Note: the PDK is modified. The flow below ran on ASAP7 with modified .lib files, in which the cells' delays, pin capacitances and power were randomly rescaled. The results are therefore not those of the original ASAP7. The other PDK files (.lef, .gds, wire RC) are unchanged.

## config.mk

```make
export PLATFORM = asap7
export DESIGN_NAME = load_store_unit
export DESIGN_NICKNAME = d
export VERILOG_FILES = /design/src/rtl/load_store_unit.sv
export SDC_FILE = /design/constraint.sdc
export NUM_CORES = 1
export LEC_CHECK = 0
export ABC_AREA = 0
export BC_NLDM_LIB_FILES = /design/modified/asap7sc7p5t_AO_RVT_FF_nldm_211120.lib /design/modified/asap7sc7p5t_INVBUF_RVT_FF_nldm_220122.lib /design/modified/asap7sc7p5t_OA_RVT_FF_nldm_211120.lib /design/modified/asap7sc7p5t_SIMPLE_RVT_FF_nldm_211120.lib /design/modified/asap7sc7p5t_SEQ_RVT_FF_nldm_220123.lib
export BUFFER_PORTS_ARGS = -buffer_cell BUFx3_ASAP7_75t_R
export CAP_MARGIN = 20
export CORE_ASPECT_RATIO = 1.5
export CORE_UTILIZATION = 47
export CORNER = BC
export DETAILED_ROUTE_END_ITERATION = 16
export PLACE_DENSITY = 0.77
export SETUP_SLACK_MARGIN = 15.0
export SYNTH_ARGS = -nofsm -noshare
export SYNTH_HDL_FRONTEND = slang
export SYNTH_SLANG_ARGS = --single-unit
export TNS_END_PERCENT = 50
```

## constraint.sdc

```tcl
# times in ps, capacitances in fF
create_clock -name clk -period 330 [get_ports clk]
set_input_delay 49.5 -clock clk [delete_from_list [all_inputs] [get_ports clk]]
set_output_delay 49.5 -clock clk [all_outputs]
set_load 0.5 [all_outputs]
```

## src/rtl/load_store_unit.sv

```systemverilog
// Data-memory access stage: issues one request/acknowledge bus transaction per load/store.
// Latency: 3 cycles with a zero-wait ack (IDLE, REQ, DONE); each bus wait adds one REQ cycle.
// Backpressure: stall is held while a transaction is outstanding; a missing ack aborts after TIMEOUT REQ cycles.
//
// Ports:
//   clk, rst_n              core clock, asynchronous active-low reset
//   memRead, memWrite       decoded load/store controls (memRead wins when both are high)
//   funct3, addr, storeData access size/sign, effective address, rs2 operand
//   memData                 registered, extended load result
//   stall, misaligned       combinational pipeline freeze and access-fault flags
//   busError                one-cycle pulse when the bus times out
//   mem_req/we/addr/wdata/be registered bus request side
//   mem_ack, mem_rdata      bus completion and read word

module load_store_unit #(
  parameter int unsigned TIMEOUT = 15
) (
  input  logic        clk,
  input  logic        rst_n,
  input  logic        memRead,
  input  logic        memWrite,
  input  logic [2:0]  funct3,
  input  logic [31:0] addr,
  input  logic [31:0] storeData,
  output logic [31:0] memData,
  output logic        stall,
  output logic        misaligned,
  output logic        busError,
  output logic        mem_req,
  output logic        mem_we,
  output logic [31:0] mem_addr,
  output logic [31:0] mem_wdata,
  output logic [3:0]  mem_be,
  input  logic        mem_ack,
  input  logic [31:0] mem_rdata
);

  typedef enum logic [1:0] {
    IDLE = 2'd0,
    REQ  = 2'd1,
    DONE = 2'd2,
    ERR  = 2'd3
  } state_e;

  localparam logic [7:0] TIMEOUT_C = 8'(TIMEOUT);

  state_e      state_q;
  logic [7:0]  cnt_q;
  logic [31:0] memData_q;
  logic        busError_q;
  logic        mem_req_q;
  logic        mem_we_q;
  logic [31:0] mem_addr_q;
  logic [31:0] mem_wdata_q;
  logic [3:0]  mem_be_q;
  // Load shape captured at issue, since the core's inputs are not trusted during REQ.
  logic        ld_q;
  logic [2:0]  ld_f3_q;
  logic [1:0]  ld_off_q;

  logic        is_rd;
  logic        is_wr;
  logic        access;
  logic        legal;
  logic        aligned;
  logic        start;
  logic [3:0]  be_d;
  logic [31:0] wdata_d;
  logic [31:0] ld_ext_d;
  logic [7:0]  cnt_d;
  logic [7:0]  ld_byte;
  logic [15:0] ld_half;

  // Read has priority: a store control alongside a load is ignored.
  assign is_rd  = memRead;
  assign is_wr  = memWrite & ~memRead;
  assign access = memRead | memWrite;

  always_comb begin
    legal = 1'b0;
    if (is_rd) begin
      case (funct3)
        3'b000, 3'b001, 3'b010, 3'b100, 3'b101: legal = 1'b1;
        default:                                legal = 1'b0;
      endcase
    end else if (is_wr) begin
      case (funct3)
        3'b000, 3'b001, 3'b010: legal = 1'b1;
        default:                legal = 1'b0;
      endcase
    end
  end

  // funct3[1:0] encodes the access size for every legal code.
  always_comb begin
    case (funct3[1:0])
      2'b01:   aligned = ~addr[0];
      2'b10:   aligned = (addr[1:0] == 2'b00);
      default: aligned = 1'b1;
    endcase
  end

  assign start      = access & legal & aligned;
  assign misaligned = (state_q == IDLE) & access & ~(legal & aligned);
  assign stall      = ((state_q == IDLE) & start) | (state_q == REQ);

  // Store lane placement; sub-word data is replicated so the slave can pick any lane.
  always_comb begin
    be_d    = 4'b1111;
    wdata_d = storeData;
    if (is_wr) begin
      case (funct3[1:0])
        2'b00: begin
          be_d    = 4'b0001 << addr[1:0];
          wdata_d = {4{storeData[7:0]}};
        end
        2'b01: begin
          be_d    = addr[1] ? 4'b1100 : 4'b0011;
          wdata_d = {2{storeData[15:0]}};
        end
        default: begin
          be_d    = 4'b1111;
          wdata_d = storeData;
        end
      endcase
    end
  end

  // Load alignment and extension from the captured offset/size.
  always_comb begin
    ld_byte = mem_rdata[{ld_off_q, 3'b000} +: 8];
    ld_half = ld_off_q[1] ? mem_rdata[31:16] : mem_rdata[15:0];
    case (ld_f3_q)
      3'b000:  ld_ext_d = {{24{ld_byte[7]}}, ld_byte};
      3'b001:  ld_ext_d = {{16{ld_half[15]}}, ld_half};
      3'b100:  ld_ext_d = {24'd0, ld_byte};
      3'b101:  ld_ext_d = {16'd0, ld_half};
      default: ld_ext_d = mem_rdata;
    endcase
  end

  assign cnt_d = cnt_q + 8'd1;

  always_ff @(posedge clk or negedge rst_n) begin
    if (!rst_n) begin
      state_q     <= IDLE;
      cnt_q       <= 8'd0;
      memData_q   <= 32'd0;
      busError_q  <= 1'b0;
      mem_req_q   <= 1'b0;
      mem_we_q    <= 1'b0;
      mem_addr_q  <= 32'd0;
      mem_wdata_q <= 32'd0;
      mem_be_q    <= 4'd0;
      ld_q        <= 1'b0;
      ld_f3_q     <= 3'd0;
      ld_off_q    <= 2'd0;
    end else begin
      busError_q <= 1'b0;
      case (state_q)
        IDLE: begin
          if (start) begin
            mem_req_q   <= 1'b1;
            mem_we_q    <= is_wr;
            mem_addr_q  <= {addr[31:2], 2'b00};
            mem_be_q    <= be_d;
            mem_wdata_q <= wdata_d;
            ld_q        <= is_rd;
            ld_f3_q     <= funct3;
            ld_off_q    <= addr[1:0];
            cnt_q       <= 8'd0;
            state_q     <= REQ;
          end
        end
        REQ: begin
          // An ack in the same cycle as the counter expiring still completes the access.
          if (mem_ack) begin
            mem_req_q <= 1'b0;
            if (ld_q) begin
              memData_q <= ld_ext_d;
            end
            state_q <= DONE;
          end else if (cnt_d == TIMEOUT_C) begin
            mem_req_q  <= 1'b0;
            busError_q <= 1'b1;
            cnt_q      <= cnt_d;
            state_q    <= ERR;
          end else begin
            cnt_q <= cnt_d;
          end
        end
        DONE: begin
          state_q <= IDLE;
        end
        ERR: begin
          state_q <= IDLE;
        end
        default: begin
          state_q <= IDLE;
        end
      endcase
    end
  end

  assign memData   = memData_q;
  assign busError  = busError_q;
  assign mem_req   = mem_req_q;
  assign mem_we    = mem_we_q;
  assign mem_addr  = mem_addr_q;
  assign mem_wdata = mem_wdata_q;
  assign mem_be    = mem_be_q;

endmodule
```

## asap7_excerpts/config.mk

```make
# Excerpt of asap7/config.mk
# The design's config.mk overrides what is set with ?=.
export DONT_USE_CELLS          = *x1p*_ASAP7* *xp*_ASAP7*
export DONT_USE_CELLS          += SDF* ICG*
export IO_PLACER_H             ?= M4
export IO_PLACER_V             ?= M5
export PLACE_DENSITY ?= 0.60
export MIN_ROUTING_LAYER       ?= M2
export MIN_CLK_ROUTING_LAYER   ?= M4
export MAX_ROUTING_LAYER       ?= M7
```

## asap7_excerpts/tech.lef

```lef
# Excerpt of asap7/lef/asap7_tech_1x_201209.lef
LAYER M1
  TYPE ROUTING ;
  DIRECTION VERTICAL ;
  PITCH 0.036 ;
  WIDTH 0.018 ;
END M1
LAYER M2
  TYPE ROUTING ;
  DIRECTION HORIZONTAL ;
  WIDTH 0.018 ;
  PITCH 0.045 0.036 ;
END M2
LAYER M3
  TYPE ROUTING ;
  DIRECTION VERTICAL ;
  PITCH 0.036 ;
  WIDTH 0.018 ;
END M3
LAYER M4
  TYPE ROUTING ;
  DIRECTION HORIZONTAL ;
  PITCH 0.048 ;
  WIDTH 0.024 ;
END M4
LAYER M5
  TYPE ROUTING ;
  DIRECTION VERTICAL ;
  PITCH 0.048 ;
  WIDTH 0.024 ;
END M5
LAYER M6
  TYPE ROUTING ;
  DIRECTION HORIZONTAL ;
  PITCH 0.064 ;
  WIDTH 0.032 ;
END M6
LAYER M7
  TYPE ROUTING ;
  DIRECTION VERTICAL ;
  PITCH 0.064 ;
  WIDTH 0.032 ;
  TYPE ROUTING ;
  DIRECTION VERTICAL ;
END M7
# Excerpt of asap7/lef/asap7sc7p5t_28_R_1x_220121a.lef
SITE asap7sc7p5t
  CLASS CORE ;
  SIZE 0.054 BY 0.270 ;
END asap7sc7p5t
```

## asap7_excerpts/setRC.tcl

```tcl
# Excerpt of asap7/setRC.tcl
# kohm/um and fF/um, for estimates until the routed wires are extracted.
set_layer_rc -layer M2 -resistance 4.62311E-02 -capacitance 1.84542E-01
set_layer_rc -layer M3 -resistance 3.63251E-02 -capacitance 1.53955E-01
set_layer_rc -layer M4 -resistance 2.03083E-02 -capacitance 1.89434E-01
set_layer_rc -layer M5 -resistance 1.93005E-02 -capacitance 1.71593E-01
set_layer_rc -layer M6 -resistance 1.18619E-02 -capacitance 1.76146E-01
set_layer_rc -layer M7 -resistance 1.25311E-02 -capacitance 1.47030E-01
set_wire_rc -signal -resistance 3.23151E-02 -capacitance 1.73323E-01
set_wire_rc -clock -resistance 5.13971E-02 -capacitance 1.44549E-01
```

## asap7_excerpts/modified/cells.lib

```liberty
/* Modified .lib (not the original ASAP7 values) */
/* An excerpt, not the whole library; the values are the modified ones that the flow read. Cells:
   for some kinds of gate, the type with the most total area after synthesis (run 1). It also covers
   part of the worst setup path after layout (run 1). Delay tables are given for some arcs of that
   path, cut to the rows and columns near its slews and loads. Where several tables fit an arc's
   edges, the slowest sets its delay; tables that set no delay on this path are left out. The other
   tables are samples, cut to their first index points. All files have the units and conditions of
   the first. Everything else is left out. */
/* /design/modified/asap7sc7p5t_AO_RVT_FF_nldm_211120.lib (modified) */
library (asap7sc7p5t_AO_RVT_FF_nldm_211120) {
  delay_model : table_lookup;
  capacitive_load_unit (1,ff);
  leakage_power_unit : "1pW";
  time_unit : "1ps";
  voltage_unit : "1V";
  nom_voltage : 0.77;
  lu_table_template (delay_template_7x7_x1) {
    variable_1 : input_net_transition;
    variable_2 : total_output_net_capacitance;
  }
  power_lut_template (power_template_7x7_x1) {
    variable_1 : input_transition_time;
    variable_2 : total_output_net_capacitance;
  }
  cell (AO21x1_ASAP7_75t_R) {
    area : 0.08748;
    leakage_power () {
      value : 38.5471;
    }
    pin (Y) {
      direction : output;
      function : "(A1 * A2) + (B)";
      timing () {
        related_pin : "B";
        timing_sense : positive_unate;
        timing_type : combinational;
        when : "(!A1 * A2)";
        cell_fall (delay_template_7x7_x1) {
          index_1 ("5, 10");
          index_2 ("0.72, 1.44, 2.88");
          values ( \
            "28.9228, 33.136, 40.4553", \
            "31.0744, 35.2908, 42.5885" \
          );
        }
      }
      internal_power () {
        related_pin : "B";
        when : "(!A1 * !A2)";
        rise_power (power_template_7x7_x1) {
          index_1 ("5, 10, 20");
          index_2 ("0.72, 1.44, 2.88");
          values ( \
            "0.153212, 0.16042, 0.166671", \
            "0.145856, 0.151787, 0.158257", \
            "0.141548, 0.146925, 0.153757" \
          );
        }
      }
    }
    pin (A1) {
      direction : input;
      capacitance : 0.651008;
      rise_capacitance : 0.651008;
      fall_capacitance : 0.642177;
    }
    pin (A2) {
      direction : input;
      capacitance : 0.665882;
      rise_capacitance : 0.665882;
      fall_capacitance : 0.665701;
    }
    pin (B) {
      direction : input;
      capacitance : 0.666186;
      rise_capacitance : 0.658159;
      fall_capacitance : 0.666186;
    }
  }
}
/* /design/modified/asap7sc7p5t_INVBUF_RVT_FF_nldm_220122.lib (modified) */
library (asap7sc7p5t_INVBUF_RVT_FF_nldm_211120) {
  lu_table_template (delay_template_7x7_x1) {
    variable_1 : input_net_transition;
    variable_2 : total_output_net_capacitance;
  }
  cell (BUFx2_ASAP7_75t_R) {
    area : 0.0729;
    leakage_power () {
      value : 52.1872;
    }
    pin (Y) {
      direction : output;
      function : "A";
    }
    pin (A) {
      direction : input;
      capacitance : 0.461634;
      rise_capacitance : 0.461634;
      fall_capacitance : 0.461365;
    }
  }
  cell (BUFx6f_ASAP7_75t_R) {
    area : 0.1458;
    pin (Y) {
      direction : output;
      function : "A";
      timing () {
        related_pin : "A";
        timing_sense : positive_unate;
        timing_type : combinational;
        cell_fall (delay_template_7x7_x1) {
          index_1 ("20, 40, 80");
          index_2 ("2.88, 5.76, 11.52");
          values ( \
            "29.2643, 32.1908, 37.0151", \
            "37.1214, 40.2102, 45.2583", \
            "48.1424, 51.5013, 56.9303" \
          );
        }
      }
    }
    pin (A) {
      direction : input;
      capacitance : 1.06653;
      rise_capacitance : 1.06653;
      fall_capacitance : 1.0637;
    }
  }
  cell (INVx1_ASAP7_75t_R) {
    area : 0.04374;
    leakage_power () {
      value : 20.8744;
    }
    pin (Y) {
      direction : output;
      function : "!A";
      timing () {
        related_pin : "A";
        timing_sense : negative_unate;
        timing_type : combinational;
        cell_rise (delay_template_7x7_x1) {
          index_1 ("5, 10");
          index_2 ("0.72, 1.44, 2.88");
          values ( \
            "9.16355, 12.6479, 19.4707", \
            "11.7713, 15.6149, 22.407" \
          );
        }
      }
    }
    pin (A) {
      direction : input;
      capacitance : 0.642693;
      rise_capacitance : 0.642657;
      fall_capacitance : 0.642693;
    }
  }
}
/* /design/modified/asap7sc7p5t_OA_RVT_FF_nldm_211120.lib (modified) */
library (asap7sc7p5t_OA_RVT_FF_nldm_211120) {
  lu_table_template (delay_template_7x7_x1) {
    variable_1 : input_net_transition;
    variable_2 : total_output_net_capacitance;
  }
  cell (OA21x2_ASAP7_75t_R) {
    area : 0.10206;
    leakage_power () {
      value : 101.818;
    }
    pin (Y) {
      direction : output;
      function : "(A1 * B) + (A2 * B)";
    }
    pin (A1) {
      direction : input;
      capacitance : 0.488502;
      rise_capacitance : 0.481995;
      fall_capacitance : 0.488502;
    }
    pin (A2) {
      direction : input;
      capacitance : 0.512307;
      rise_capacitance : 0.512307;
      fall_capacitance : 0.512253;
    }
    pin (B) {
      direction : input;
      capacitance : 0.502694;
      rise_capacitance : 0.502694;
      fall_capacitance : 0.497109;
    }
  }
  cell (OA22x2_ASAP7_75t_R) {
    area : 0.1458;
    pin (Y) {
      direction : output;
      function : "(A1 * B1) + (A1 * B2) + (A2 * B1) + (A2 * B2)";
      timing () {
        related_pin : "B1";
        timing_sense : positive_unate;
        timing_type : combinational;
        when : "(A1 * A2 * !B2)";
        cell_fall (delay_template_7x7_x1) {
          index_1 ("10, 20, 40");
          index_2 ("1.44, 2.88");
          values ( \
            "26.8299, 30.2017", \
            "29.985, 33.3282", \
            "35.3164, 38.748" \
          );
        }
      }
    }
    pin (A1) {
      direction : input;
      capacitance : 0.482543;
      rise_capacitance : 0.476504;
      fall_capacitance : 0.482543;
    }
    pin (A2) {
      direction : input;
      capacitance : 0.513177;
      rise_capacitance : 0.512938;
      fall_capacitance : 0.513177;
    }
    pin (B1) {
      direction : input;
      capacitance : 0.44493;
      rise_capacitance : 0.44493;
      fall_capacitance : 0.444658;
    }
    pin (B2) {
      direction : input;
      capacitance : 0.488383;
      rise_capacitance : 0.488383;
      fall_capacitance : 0.483181;
    }
  }
}
/* /design/modified/asap7sc7p5t_SIMPLE_RVT_FF_nldm_211120.lib (modified) */
library (asap7sc7p5t_SIMPLE_RVT_FF_nldm_250407) {
  lu_table_template (delay_template_7x7) {
    variable_1 : input_net_transition;
    variable_2 : total_output_net_capacitance;
  }
  power_lut_template (power_template_7x7) {
    variable_1 : input_transition_time;
    variable_2 : total_output_net_capacitance;
  }
  cell (AND2x4_ASAP7_75t_R) {
    area : 0.1458;
    pin (Y) {
      direction : output;
      function : "(A * B)";
      timing () {
        related_pin : "A";
        timing_sense : positive_unate;
        timing_type : combinational;
        cell_fall (delay_template_7x7) {
          index_1 ("40, 80, 160");
          index_2 ("2.88, 5.76, 11.52");
          values ( \
            "32.676, 35.8008, 41.03", \
            "42.4119, 45.7737, 51.1998", \
            "56.4782, 60.1744, 66.0164" \
          );
        }
      }
    }
    pin (A) {
      direction : input;
      capacitance : 1.08316;
      rise_capacitance : 1.08316;
      fall_capacitance : 1.06145;
    }
    pin (B) {
      direction : input;
      capacitance : 1.04381;
      rise_capacitance : 1.04196;
      fall_capacitance : 1.04381;
    }
  }
  cell (AND3x1_ASAP7_75t_R) {
    area : 0.08748;
    cell_leakage_power : 47.0721;
    leakage_power () {
      value : 47.0721;
    }
    pin (Y) {
      direction : output;
      function : "(A * B * C)";
      internal_power () {
        related_pin : "C";
        rise_power (power_template_7x7) {
          index_1 ("5, 10, 20");
          index_2 ("0.72, 1.44, 2.88");
          values ( \
            "0.282457, 0.290128, 0.299384", \
            "0.274129, 0.281717, 0.291002", \
            "0.266401, 0.271365, 0.279636" \
          );
        }
      }
    }
    pin (A) {
      direction : input;
      capacitance : 0.627189;
      rise_capacitance : 0.626325;
      fall_capacitance : 0.627189;
    }
    pin (B) {
      direction : input;
      capacitance : 0.587949;
      rise_capacitance : 0.587949;
      fall_capacitance : 0.577225;
    }
    pin (C) {
      direction : input;
      capacitance : 0.6196;
      rise_capacitance : 0.6196;
      fall_capacitance : 0.608139;
    }
  }
  cell (NAND2x1_ASAP7_75t_R) {
    area : 0.08748;
    cell_leakage_power : 55.4973;
    leakage_power () {
      value : 55.4973;
    }
    pin (Y) {
      direction : output;
      function : "(!A) + (!B)";
      timing () {
        related_pin : "A";
        timing_sense : negative_unate;
        timing_type : combinational;
        cell_rise (delay_template_7x7) {
          index_1 ("5, 10, 20");
          index_2 ("0.72, 1.44, 2.88");
          values ( \
            "8.91818, 11.2208, 15.6967", \
            "10.8031, 13.1194, 17.6258", \
            "14.1384, 16.8945, 21.5786" \
          );
        }
      }
    }
    pin (A) {
      direction : input;
      capacitance : 0.917133;
      rise_capacitance : 0.917133;
      fall_capacitance : 0.888513;
    }
    pin (B) {
      direction : input;
      capacitance : 0.918467;
      rise_capacitance : 0.917099;
      fall_capacitance : 0.918467;
    }
  }
  cell (NOR2x1_ASAP7_75t_R) {
    area : 0.08748;
    cell_leakage_power : 36.2396;
    leakage_power () {
      value : 36.2396;
    }
    pin (Y) {
      direction : output;
      function : "(!A * !B)";
      timing () {
        related_pin : "A";
        timing_sense : negative_unate;
        timing_type : combinational;
        cell_rise (delay_template_7x7) {
          index_1 ("5, 10");
          index_2 ("0.72, 1.44");
          values ( \
            "8.03138, 10.2675", \
            "9.47399, 11.7814" \
          );
        }
      }
    }
    pin (A) {
      direction : input;
      capacitance : 0.827974;
      rise_capacitance : 0.80009;
      fall_capacitance : 0.827974;
    }
    pin (B) {
      direction : input;
      capacitance : 0.839184;
      rise_capacitance : 0.839184;
      fall_capacitance : 0.837695;
    }
  }
  cell (OR3x1_ASAP7_75t_R) {
    area : 0.08748;
    cell_leakage_power : 52.4208;
    leakage_power () {
      value : 52.4208;
    }
    pin (Y) {
      direction : output;
      function : "(A) + (B) + (C)";
      timing () {
        related_pin : "A";
        timing_sense : positive_unate;
        timing_type : combinational;
        cell_rise (delay_template_7x7) {
          index_1 ("5, 10, 20");
          index_2 ("0.72, 1.44");
          values ( \
            "18.2735, 22.081", \
            "20.8477, 24.66", \
            "24.3639, 28.231" \
          );
        }
      }
    }
    pin (A) {
      direction : input;
      capacitance : 0.614473;
      rise_capacitance : 0.614473;
      fall_capacitance : 0.613319;
    }
    pin (B) {
      direction : input;
      capacitance : 0.576396;
      rise_capacitance : 0.565372;
      fall_capacitance : 0.576396;
    }
    pin (C) {
      direction : input;
      capacitance : 0.607492;
      rise_capacitance : 0.595173;
      fall_capacitance : 0.607492;
    }
  }
  cell (TIEHIx1_ASAP7_75t_R) {
    area : 0.04374;
    cell_leakage_power : 0.579447;
    leakage_power () {
      value : 0.579447;
    }
    pin (H) {
      direction : output;
      function : "1";
    }
  }
  cell (XNOR2x2_ASAP7_75t_R) {
    area : 0.16038;
    cell_leakage_power : 135.841;
    leakage_power () {
      value : 135.841;
    }
    pin (Y) {
      direction : output;
      function : "(A * B) + (!A * !B)";
      timing () {
        related_pin : "A";
        timing_sense : non_unate;
        timing_type : combinational;
        cell_rise (delay_template_7x7) {
          index_1 ("5, 10, 20");
          index_2 ("1.44, 2.88, 5.76");
          values ( \
            "30.8956, 34.274, 40.3395", \
            "32.6171, 36.0036, 42.063", \
            "35.6302, 39.0124, 45.0874" \
          );
        }
      }
    }
    pin (A) {
      direction : input;
      capacitance : 0.930726;
      rise_capacitance : 0.925214;
      fall_capacitance : 0.930726;
    }
    pin (B) {
      direction : input;
      capacitance : 0.872332;
      rise_capacitance : 0.872332;
      fall_capacitance : 0.789667;
    }
  }
}
/* /design/modified/asap7sc7p5t_SEQ_RVT_FF_nldm_220123.lib (modified) */
library (asap7sc7p5t_SEQ_RVT_FF_nldm_220123) {
  lu_table_template (delay_template_7x7) {
    variable_1 : input_net_transition;
    variable_2 : total_output_net_capacitance;
  }
  power_lut_template (passive_power_template_7x1) {
    variable_1 : input_transition_time;
  }
  cell (DFFASRHQNx1_ASAP7_75t_R) {
    area : 0.37908;
    leakage_power () {
      value : 106.776;
    }
    pin (QN) {
      direction : output;
      function : "IQN";
      timing () {
        related_pin : "CLK";
        timing_sense : non_unate;
        timing_type : rising_edge;
        cell_fall (delay_template_7x7) {
          index_1 ("10, 20, 40");
          index_2 ("2.88, 5.76");
          values ( \
            "88.3789, 106.003", \
            "93.5114, 111.136", \
            "101.083, 118.722" \
          );
        }
      }
    }
    pin (CLK) {
      direction : input;
      capacitance : 0.347175;
      rise_capacitance : 0.347175;
      fall_capacitance : 0.347041;
      internal_power () {
        when : "(!D * !RESETN * !SETN * !QN)";
        rise_power (passive_power_template_7x1) {
          index_1 ("5, 10");
          values ( \
            "0.264255, 0.260431" \
          );
        }
      }
    }
    pin (D) {
      direction : input;
      capacitance : 0.430166;
      rise_capacitance : 0.430166;
      fall_capacitance : 0.428153;
    }
    pin (RESETN) {
      direction : input;
      capacitance : 0.554007;
      rise_capacitance : 0.554007;
      fall_capacitance : 0.552209;
    }
    pin (SETN) {
      direction : input;
      capacitance : 0.803477;
      rise_capacitance : 0.801856;
      fall_capacitance : 0.803477;
    }
    ff (IQN,IQNN) {
      clear : "!SETN";
      clocked_on : "CLK";
      next_state : "!D";
      preset : "!RESETN";
    }
  }
}
```

Results with the modified .lib:
The excerpt's cells in the synthesized netlist (run 1)
Cells by type: DFFASRHQNx1 (number 117, area of all instances 44.352 µm²); AO21x1 (number 75, area of all instances 6.561 µm²); AND3x1 (number 73, area of all instances 6.386 µm²); INVx1 (number 132, area of all instances 5.774 µm²); BUFx2 (number 38, area of all instances 2.770 µm²); OA21x2 (number 24, area of all instances 2.449 µm²); OR3x1 (number 19, area of all instances 1.662 µm²); NAND2x1 (number 18, area of all instances 1.575 µm²); NOR2x1 (number 9, area of all instances 0.787 µm²); OA22x2 (number 5, area of all instances 0.729 µm²); BUFx6f (number 3, area of all instances 0.437 µm²); XNOR2x2 (number 1, area of all instances 0.160 µm²); TIEHIx1 (number 1, area of all instances 0.044 µm²); other types (21) (number 147, area of all instances 16.023 µm²); all cells (number 662, area of all instances 89.711 µm²).

Worst setup path after layout (run 1), arc by arc
Extracted parasitics: loads include the wires, and delays are computed at the effective capacitance, not at the whole load.

Kind: register to register. Clock arrival at the launching flip-flop: 106.4 ps.

Arc by arc: DFFASRHQNx1 (timing arc CLK to QN, transitions rise to fall, wire delay to the input 0.0 ps, input transition 17.6 ps, load 4.69 fF, cell delay 103.2 ps); AND2x4 (timing arc A to Y, transitions fall to fall, wire delay to the input 0.2 ps, input transition 68.6 ps, load 0.90 fF, cell delay 37.4 ps); AO21x1 (timing arc B to Y, transitions fall to fall, wire delay to the input 0.1 ps, input transition 9.3 ps, load 1.22 fF, cell delay 33.6 ps); AO32x2 (timing arc B2 to Y, transitions fall to fall, wire delay to the input 0.1 ps, input transition 19.5 ps, load 3.27 fF, cell delay 65.1 ps); BUFx6f (timing arc A to Y, transitions fall to fall, wire delay to the input 0.3 ps, input transition 29.4 ps, load 2.79 fF, cell delay 32.8 ps); AO21x2 (timing arc A2 to Y, transitions fall to fall, wire delay to the input 0.3 ps, input transition 11.6 ps, load 3.24 fF, cell delay 41.4 ps); OA22x2 (timing arc B1 to Y, transitions fall to fall, wire delay to the input 0.6 ps, input transition 27.8 ps, load 0.62 fF, cell delay 30.1 ps).

Data arrival time: 451.6 ps. Data required time: 429.0 ps. Slack: -22.6 ps.

Results with the modified .lib:
==> impl_results.md, run 1 <==
- F_max: 2836 MHz
- Comb pwr share: 0.450
- Ranking of synthesized cells by area: DFFASRHQNx1, AO21x1, AND3x1, INVx1, AND2x2
- Top FF cell, synth: DFFASRHQNx1
- Crit end category: flop
- Final core utilization: 0.7156
- Port Buf Inserts: 206
- Crit path arrival time: 452 ps
- Initial DRC count: between 100 and 150
- Number of global-route vias before repair: 7571
- Post-detail-place hpwl: about 1.7 mm
- Slew of the pin with the lowest slew margin: 171.7 ps
- Ys async rst share: 1.000
- ANT nets after route: 0
- Failing checks: negative setup slack
- LEAKAGE: 47.09 nW
- Root buffer cell: BUFx4
- Average wire per cell in the routed design: 1.922 µm
- Clk sinks: around 120
- Drt pass-1 iters: 4
- Slew HR: 0.4634
- Post-Syn Instances: 662
- RSZ-0062 raised after global routing: true
- Minimum clock period: approximately 350 ps
- Number of top-level pins: around 210
- Area added between synthesis and finish: 49.99%
- Status: finished with violations
- Worst min path class: input port to flop
- GRT Overall Usage: 0.1183
- CP Max Fanout: 5
- Internal power: 1.555 mW
- N_diodes: 0
- Vias/cell: 6.246
- Mean post-synth cell area: between 0.1 and 0.15 µm²
- Critical R2R Capture: memData[15]
- Area of the mapped netlist: about 90 µm²
- Worst Hold Launch: storeData[26]
- WL final: 2.481 mm
- Die Area: 251.3 µm²
- Worst R2R Setup Slack: -23 ps
- Synth warn: 1
- Largest net degree at the start of global routing: 43
- GRT overflow: 0
- Fraction of layout cells with a size suffix above 1: 0.4799
- Final instance area: ~130 µm²
- H-tree lvl count: 4
- Initial Util: 0.4771
- First-pass GRT wire length: approximately 3.8 mm
- Crit path required time: 429 ps
- Hold Fails Final Rpt: 0
- Setup violators final: 28
- WHS Endpoint: mem_wdata[26]
- Sw frac: 0.2917
- CTS max path bufs: 2
- Unique masters post-synth: 34
- Nets@finish: 1258
- Worst r2r src: ld_off_q[1]
- DRC viols: 0
- Slew Limit Fails: 0
- Skew-Pair Late Insertion Delay: around 110 ps
- Area after DPL: 117.4 µm²
- Die Y: about 19 µm
- Setup Skew: 4.627 ps
- Rows: 62
- Psw: 640.6 µW
- Crit path kind: flop to flop
- GPL Wtd Cong: 0.5523
- Cell taking the most area after synthesis: DFFASRHQNx1
- Core ar.: ~190 µm²
- Max Cap Viol: 0
- Seq pwr share: 0.305
- Number of buffers created by CTS: 17
- Die width: 13.28 µm
- Clock-pin slew on the worst setup and hold paths: 18 ps
- Via count: 8064
- Startpoint Class: flop
- Power Dens Cells: 16320 mW/mm²
- Yosys reg bits: 117
- Clock power share: 0.245
- Hold Crit Depth: 5
- Register area share after synthesis: 0.4944
- Top-area cell type share of the netlist area: 0.4944
- Worst vdd ir: between 0.01 and 0.015 V
- Worst Reg-to-Reg Cells: 6
- CTS tree: built
- Final worst slack: -22.57 ps
- Final Cycle Share: 1.068
==> area by class of cell <==
cell class / count / area, µm²
Tie cell: 119 / 5.205
Timing Repair Buffer: 398 / 34.37
Inverter: 133 / 5.861
Fill cell: 949 / 53.46
Sequential cell: 117 / 44.35
Tap cell: 124 / 3.616
Clock inverter: 7 / 0.3937
Multi-Input combinational cell: 368 / 36.45
Clock buffer: 25 / 4.316
==> worst max-delay path: stages (launching register included) <==
cell	delay, ps
DFFASRHQNx1	103
AND2x4	37
AO21x1	34
AO32x2	65
BUFx6f	33
AO21x2	41
OA22x2	30
==> synth_stat cells (6+ instances only) <==
| master | count |
|---|---|
| OR3x2 | 10 |
| INVx1 | 132 |
| DFFASRHQNx1 | 117 |
| AOI22x1 | 6 |
| AND3x1 | 73 |
| AO222x2 | 6 |
| BUFx2 | 38 |
| NAND2x1 | 18 |
| OA21x2 | 24 |
| AOI21x1 | 25 |
| AO21x1 | 75 |
| NOR2x1 | 9 |
| AND2x2 | 52 |
| OA211x2 | 19 |
| OR3x1 | 19 |
==> power by group through the flow <==
stage / clock network [mW] / registers [mW] / logic, mW
after floorplan: 0 / 0.669 / 0.534
after global placement: 0 / 0.677 / 0.910
after detailed placement: 0 / 0.680 / 0.915
after CTS: 0.542 / 0.670 / 0.970
after global routing: 0.560 / 0.678 / 1.03
final: 0.538 / 0.670 / 0.988
==> stage by stage <==
stage                     instances  power (mW)  setup WS [ps]  TNS, ps  hold slack [ps]
after floorplan                 779       1.202         -49.82   -716.4            18.57
after global placement         1109       1.587         -17.05   -231.1            62.66
after detailed placement       1109       1.595         -28.21   -490.1            63.42
after CTS                      1282       2.181         -23.06   -428.3           0.4649
after global routing           1291       2.272         -28.89   -669.2         -0.04013
final                          1291       2.196         -22.57   -450.4            4.236
==> logic make-up after synthesis <==
| group | after synthesis | share of synthesized area |
|---|---|---|
| flops | 117 | 0.4944 |
| buf+inv | 177 | 0.1060 |
| other cells | 2 | 0.0009751 |
| compound gates | 171 | 0.2045 |
| xor+xnor | 1 | 0.001788 |
| simple gates | 194 | 0.1924 |
==> repair_timing <==
action                     in CTS  in global routing
setup buffers                   5                  4
setup endpoints to repair      33                107
hold endpoints to repair      136                  2
pin swaps                      20                 25
hold buffers                  135                  2
gates resized for setup         7                 20
cloned                          1                  4
==> worst max-delay path by stage <==
stage | from | endpoint | depth (start not counted)
final | ld_off_q[1] | memData[15] | 6
after floorplan | ld_off_q[1] | memData[21] | 8
after CTS | ld_off_q[1] | memData[8] | 6
after global routing | ld_off_q[1] | memData[8] | 6
after detailed placement | ld_off_q[1] | memData[23] | 5
after global placement | ld_off_q[1] | memData[24] | 5
==> routing by layer <==
layer  vias to the layer above  wire length, µm  share of wire  GRT usage
M2                        4244              745           0.30     0.2317
M3                         659             1328           0.54     0.2584
M5                           0              108          0.044    0.03994
M7                           -                0              0          0
M6                           0                0              0          0
M4                         125              298           0.12    0.04842
M1                        3036                -              -          -
==> cell usage in the layout (no fill, tap or decap), types with 5 or more instances in the layout <==
cell type,count
NAND2x1,17
BUFx2,141
AND3x1,73
DFFASRHQNx1,117
AO222x2,6
BUFx6f,19
INVx2,7
OA21x2,24
NOR2x1,9
BUFx3,240
TIEHIx1,117
BUFx10,16
AND2x4,5
AOI21x1,25
OA22x2,5
AO21x1,73
AND2x2,47
OA211x2,20
AOI22x1,6
OR3x2,10
OR3x1,19
INVx1,132
==> flip-flops by register name (all words and copies together) (netlist names), 2 cells and up <==
name,count
cnt_q,8
ld_f3_q,3
ld_off_q,2
memData,32
mem_addr,30
mem_be,4
mem_wdata,32
state_q,2
No activity file was read; power rests on OpenSTA's default activity.
==> run 2: changes to the inputs <==
--- a/config.mk
+++ b/config.mk
@@ -7,13 +7,13 @@
 export LEC_CHECK = 0
 export ABC_AREA = 0
 export BC_NLDM_LIB_FILES = /design/modified/asap7sc7p5t_AO_RVT_FF_nldm_211120.lib /design/modified/asap7sc7p5t_INVBUF_RVT_FF_nldm_220122.lib /design/modified/asap7sc7p5t_OA_RVT_FF_nldm_211120.lib /design/modified/asap7sc7p5t_SIMPLE_RVT_FF_nldm_211120.lib /design/modified/asap7sc7p5t_SEQ_RVT_FF_nldm_220123.lib
-export BUFFER_PORTS_ARGS = -buffer_cell BUFx3_ASAP7_75t_R
 export CAP_MARGIN = 20
 export CORE_ASPECT_RATIO = 1.5
 export CORE_UTILIZATION = 47
 export CORNER = BC
 export DETAILED_ROUTE_END_ITERATION = 16
-export PLACE_DENSITY = 0.77
+export DONT_BUFFER_PORTS = 1
+export PLACE_DENSITY = 0.67
 export SETUP_SLACK_MARGIN = 15.0
 export SYNTH_ARGS = -nofsm -noshare
 export SYNTH_HDL_FRONTEND = slang
Results with the modified .lib:
==> run 2 against run 1 <==
Net effect:
- the flow still finishes with violations (negative setup slack)
- setup slack got worse by 1.3 ps
- cell area fell by 5.9%
- die area did not move
- final cell count fell by 6.7%
- non-clock buffer count fell by 89
- clock-buffer cell count fell by 1
- global-route usage rose by 0.79 points
- core utilization fell by 4.2 points
- clock skew rose by 1.7 ps
- critical path depth fell by 1
- largest cell class unchanged
- largest power group unchanged
==> impl_results.md, run 2 (synthesis gave the netlist of run 1 again) <==
- WL final: between 2 and 3 mm
- RSZ-0062 raised after global routing: true
- N_diodes: 0
- Power Dens Cells: 15840 mW/mm²
- Clock-pin slew on the worst setup and hold paths: 18 ps
- GRT Overall Usage: 0.1262
- Setup violators final: between 60 and 70
- Drt pass-1 iters: 4
- Post-detail-place hpwl: about 1.7 mm
- H-tree lvl count: 4
- Nets@finish: about 1200
- Worst Reg-to-Reg Cells: 5
- Final-layout fill cell count: 827
- Number of buffers created by CTS: 17
- Slowest cell delay on critical path: 102 ps
- Final Cycle Share: 1.072
- Initial Util: 0.4771
- CTS tree: built
- Final Total Pwr: 2.005 mW
- DRC viols: 0
- Failing checks: negative setup slack
- Hold Fails Final Rpt: 0
- Status: finished with violations
- CP startpoint: ld_off_q[1]
- Worst R2R Setup Slack: -24 ps
- Worst min path class: input port to flop
- Post-placement cell count: 897
- Slew HR: 0.3297
- Critical R2R Capture: memData[22]
- Crit. path cell count: 5
- Die Area: 251.3 µm²
- CP Max Fanout: 8
- Number of top-level pins: 209
- Crit path buf inv count: 0
- Slew Limit Fails: 0
- Die width: 13.28 µm
- Root buffer cell: BUFx4
- Fraction of layout cells with a size suffix above 1: 0.4394
- CP delay by family, top: compound AO/OA/AOI/OAI gates
- Rows: 62
- Fin Setup TNS: -766.2 ps
- Worst-path cell chain: AND2x4 -> AO21x1 -> AO32x2 -> OA211x2 -> OR3x2
- Vias/cell: 6.646
- Final worst slack: -23.91 ps
- FF/Latch Area: 44.35 µm²
- Crit path kind: flop to flop
- CTS max path bufs: 2
- LEAKAGE: 43.09 nW
- Setup crit end: memData[22]
- Initial DRC count: 163
- Setup Skew: 6.303 ps
- GPL Wtd Cong: 0.5706
- Average wire per cell in the routed design: 2.256 µm
- Die Y: around 19 µm
- Number of global-route vias before repair: 7532
- Slew of the pin with the lowest slew margin: 214.5 ps
- GRT overflow: 0
- Crit path required time: 427 ps
- Worst r2r src: ld_off_q[1]
- Crit end category: flop
- First-pass GRT wire length: slightly below 4 mm
- ANT nets after route: 0
- Crit path arrival time: between 400 and 500 ps
- Skew-Pair Late Insertion Delay: 109 ps
- F_max: around 2800 MHz
- Max Cap Viol: 0
- Startpoint Class: flop
- Critical-path top delay cell: DFFASRHQNx1
- Via count: between 8000 and 9000
- Minimum clock period: approximately 350 ps
- Area added between synthesis and finish: 41.12%
- Worst vdd ir: around 0.0095 V
- Most frequent cells in the layout: BUFx2, INVx1, DFFASRHQNx1, TIEHIx1
- Final Non-Filler Cells: 1205
- Most common cell after layout, fill and taps aside: BUFx2
- Clk sinks: 117
- Port Buf Inserts: 0
- Largest net degree at the start of global routing: 118
- Core ar.: 188.0 µm²
- Multi-input gate area: 36.87 µm²
## run 2: routing by layer
layer,global-route usage,vias up,routed length [µm]
M2,0.2257,4199,721
M7,0,-,0
M5,0.05495,2,172
M4,0.05205,160,361
M6,0,0,3
M1,-,2867,-
M3,0.2829,780,1458
## run 2: layout make-up
type | instances | area share
Sequential cell | 117 | 0.3503
Multi-Input combinational cell | 371 | 0.2913
Timing Repair Buffer | 309 | 0.2056
Inverter | 133 | 0.04630
Tie cell | 119 | 0.04111
Clock buffer | 24 | 0.03351
Tap cell | 124 | 0.02856
Clock inverter | 8 | 0.003340
## run 2: power breakdown
group,total [mW],internal (mW),switching (mW)
combinational,0.794,0.434,0.360
sequential,0.674,0.585,0.0889
clock,0.537,0.361,0.176
total,2.00,1.38,0.625
## run 2: worst reg2reg max path, stage by stage, from the launching register on
cell,delay [ps]
DFFASRHQNx1,102
AND2x4,34
AO21x1,34
AO32x2,68
OA211x2,49
OR3x2,56
## run 2: stage by stage
| stage | hold WS (ps) | worst slack [ps] | utilization | cell area [µm²] |
|---|---|---|---|---|
| after global placement | 20.78 | -26.27 | 0.5245 | 98.62 |
| final | 4.290 | -23.91 | 0.6733 | 126.6 |
| after floorplan | 18.57 | -49.82 | - | 95.11 |
| after global routing | 0.03209 | -28.17 | 0.6733 | 126.6 |
| after CTS | -24.59 | -26.82 | 0.6413 | 120.6 |
| after detailed placement | 20.88 | -36.14 | 0.5245 | 98.62 |
## run 2: worst min-delay path by stage
| stage | from | to | slack, ps | depth (start not counted) |
|---|---|---|---|---|
| floorplan | rst_n | busError | 19 | 0 |
| global placement | rst_n | memData[21] | 21 | 0 |
| detailed placement | rst_n | memData[24] | 21 | 0 |
| CTS | addr[23] | mem_addr[23] | -25 | 3 |
| global route | mem_rdata[14] | memData[14] | 0.03 | 5 |
| finish | mem_rdata[14] | memData[14] | 4 | 5 |
## run 2: timing repair
action                     4_1_cts  5_1_grt
hold buffers                   191       52
hold endpoints to repair       226       53
setup endpoints to repair      110      109
pin swaps                       40       31
setup buffers                   14       10
gates cloned                     6        3
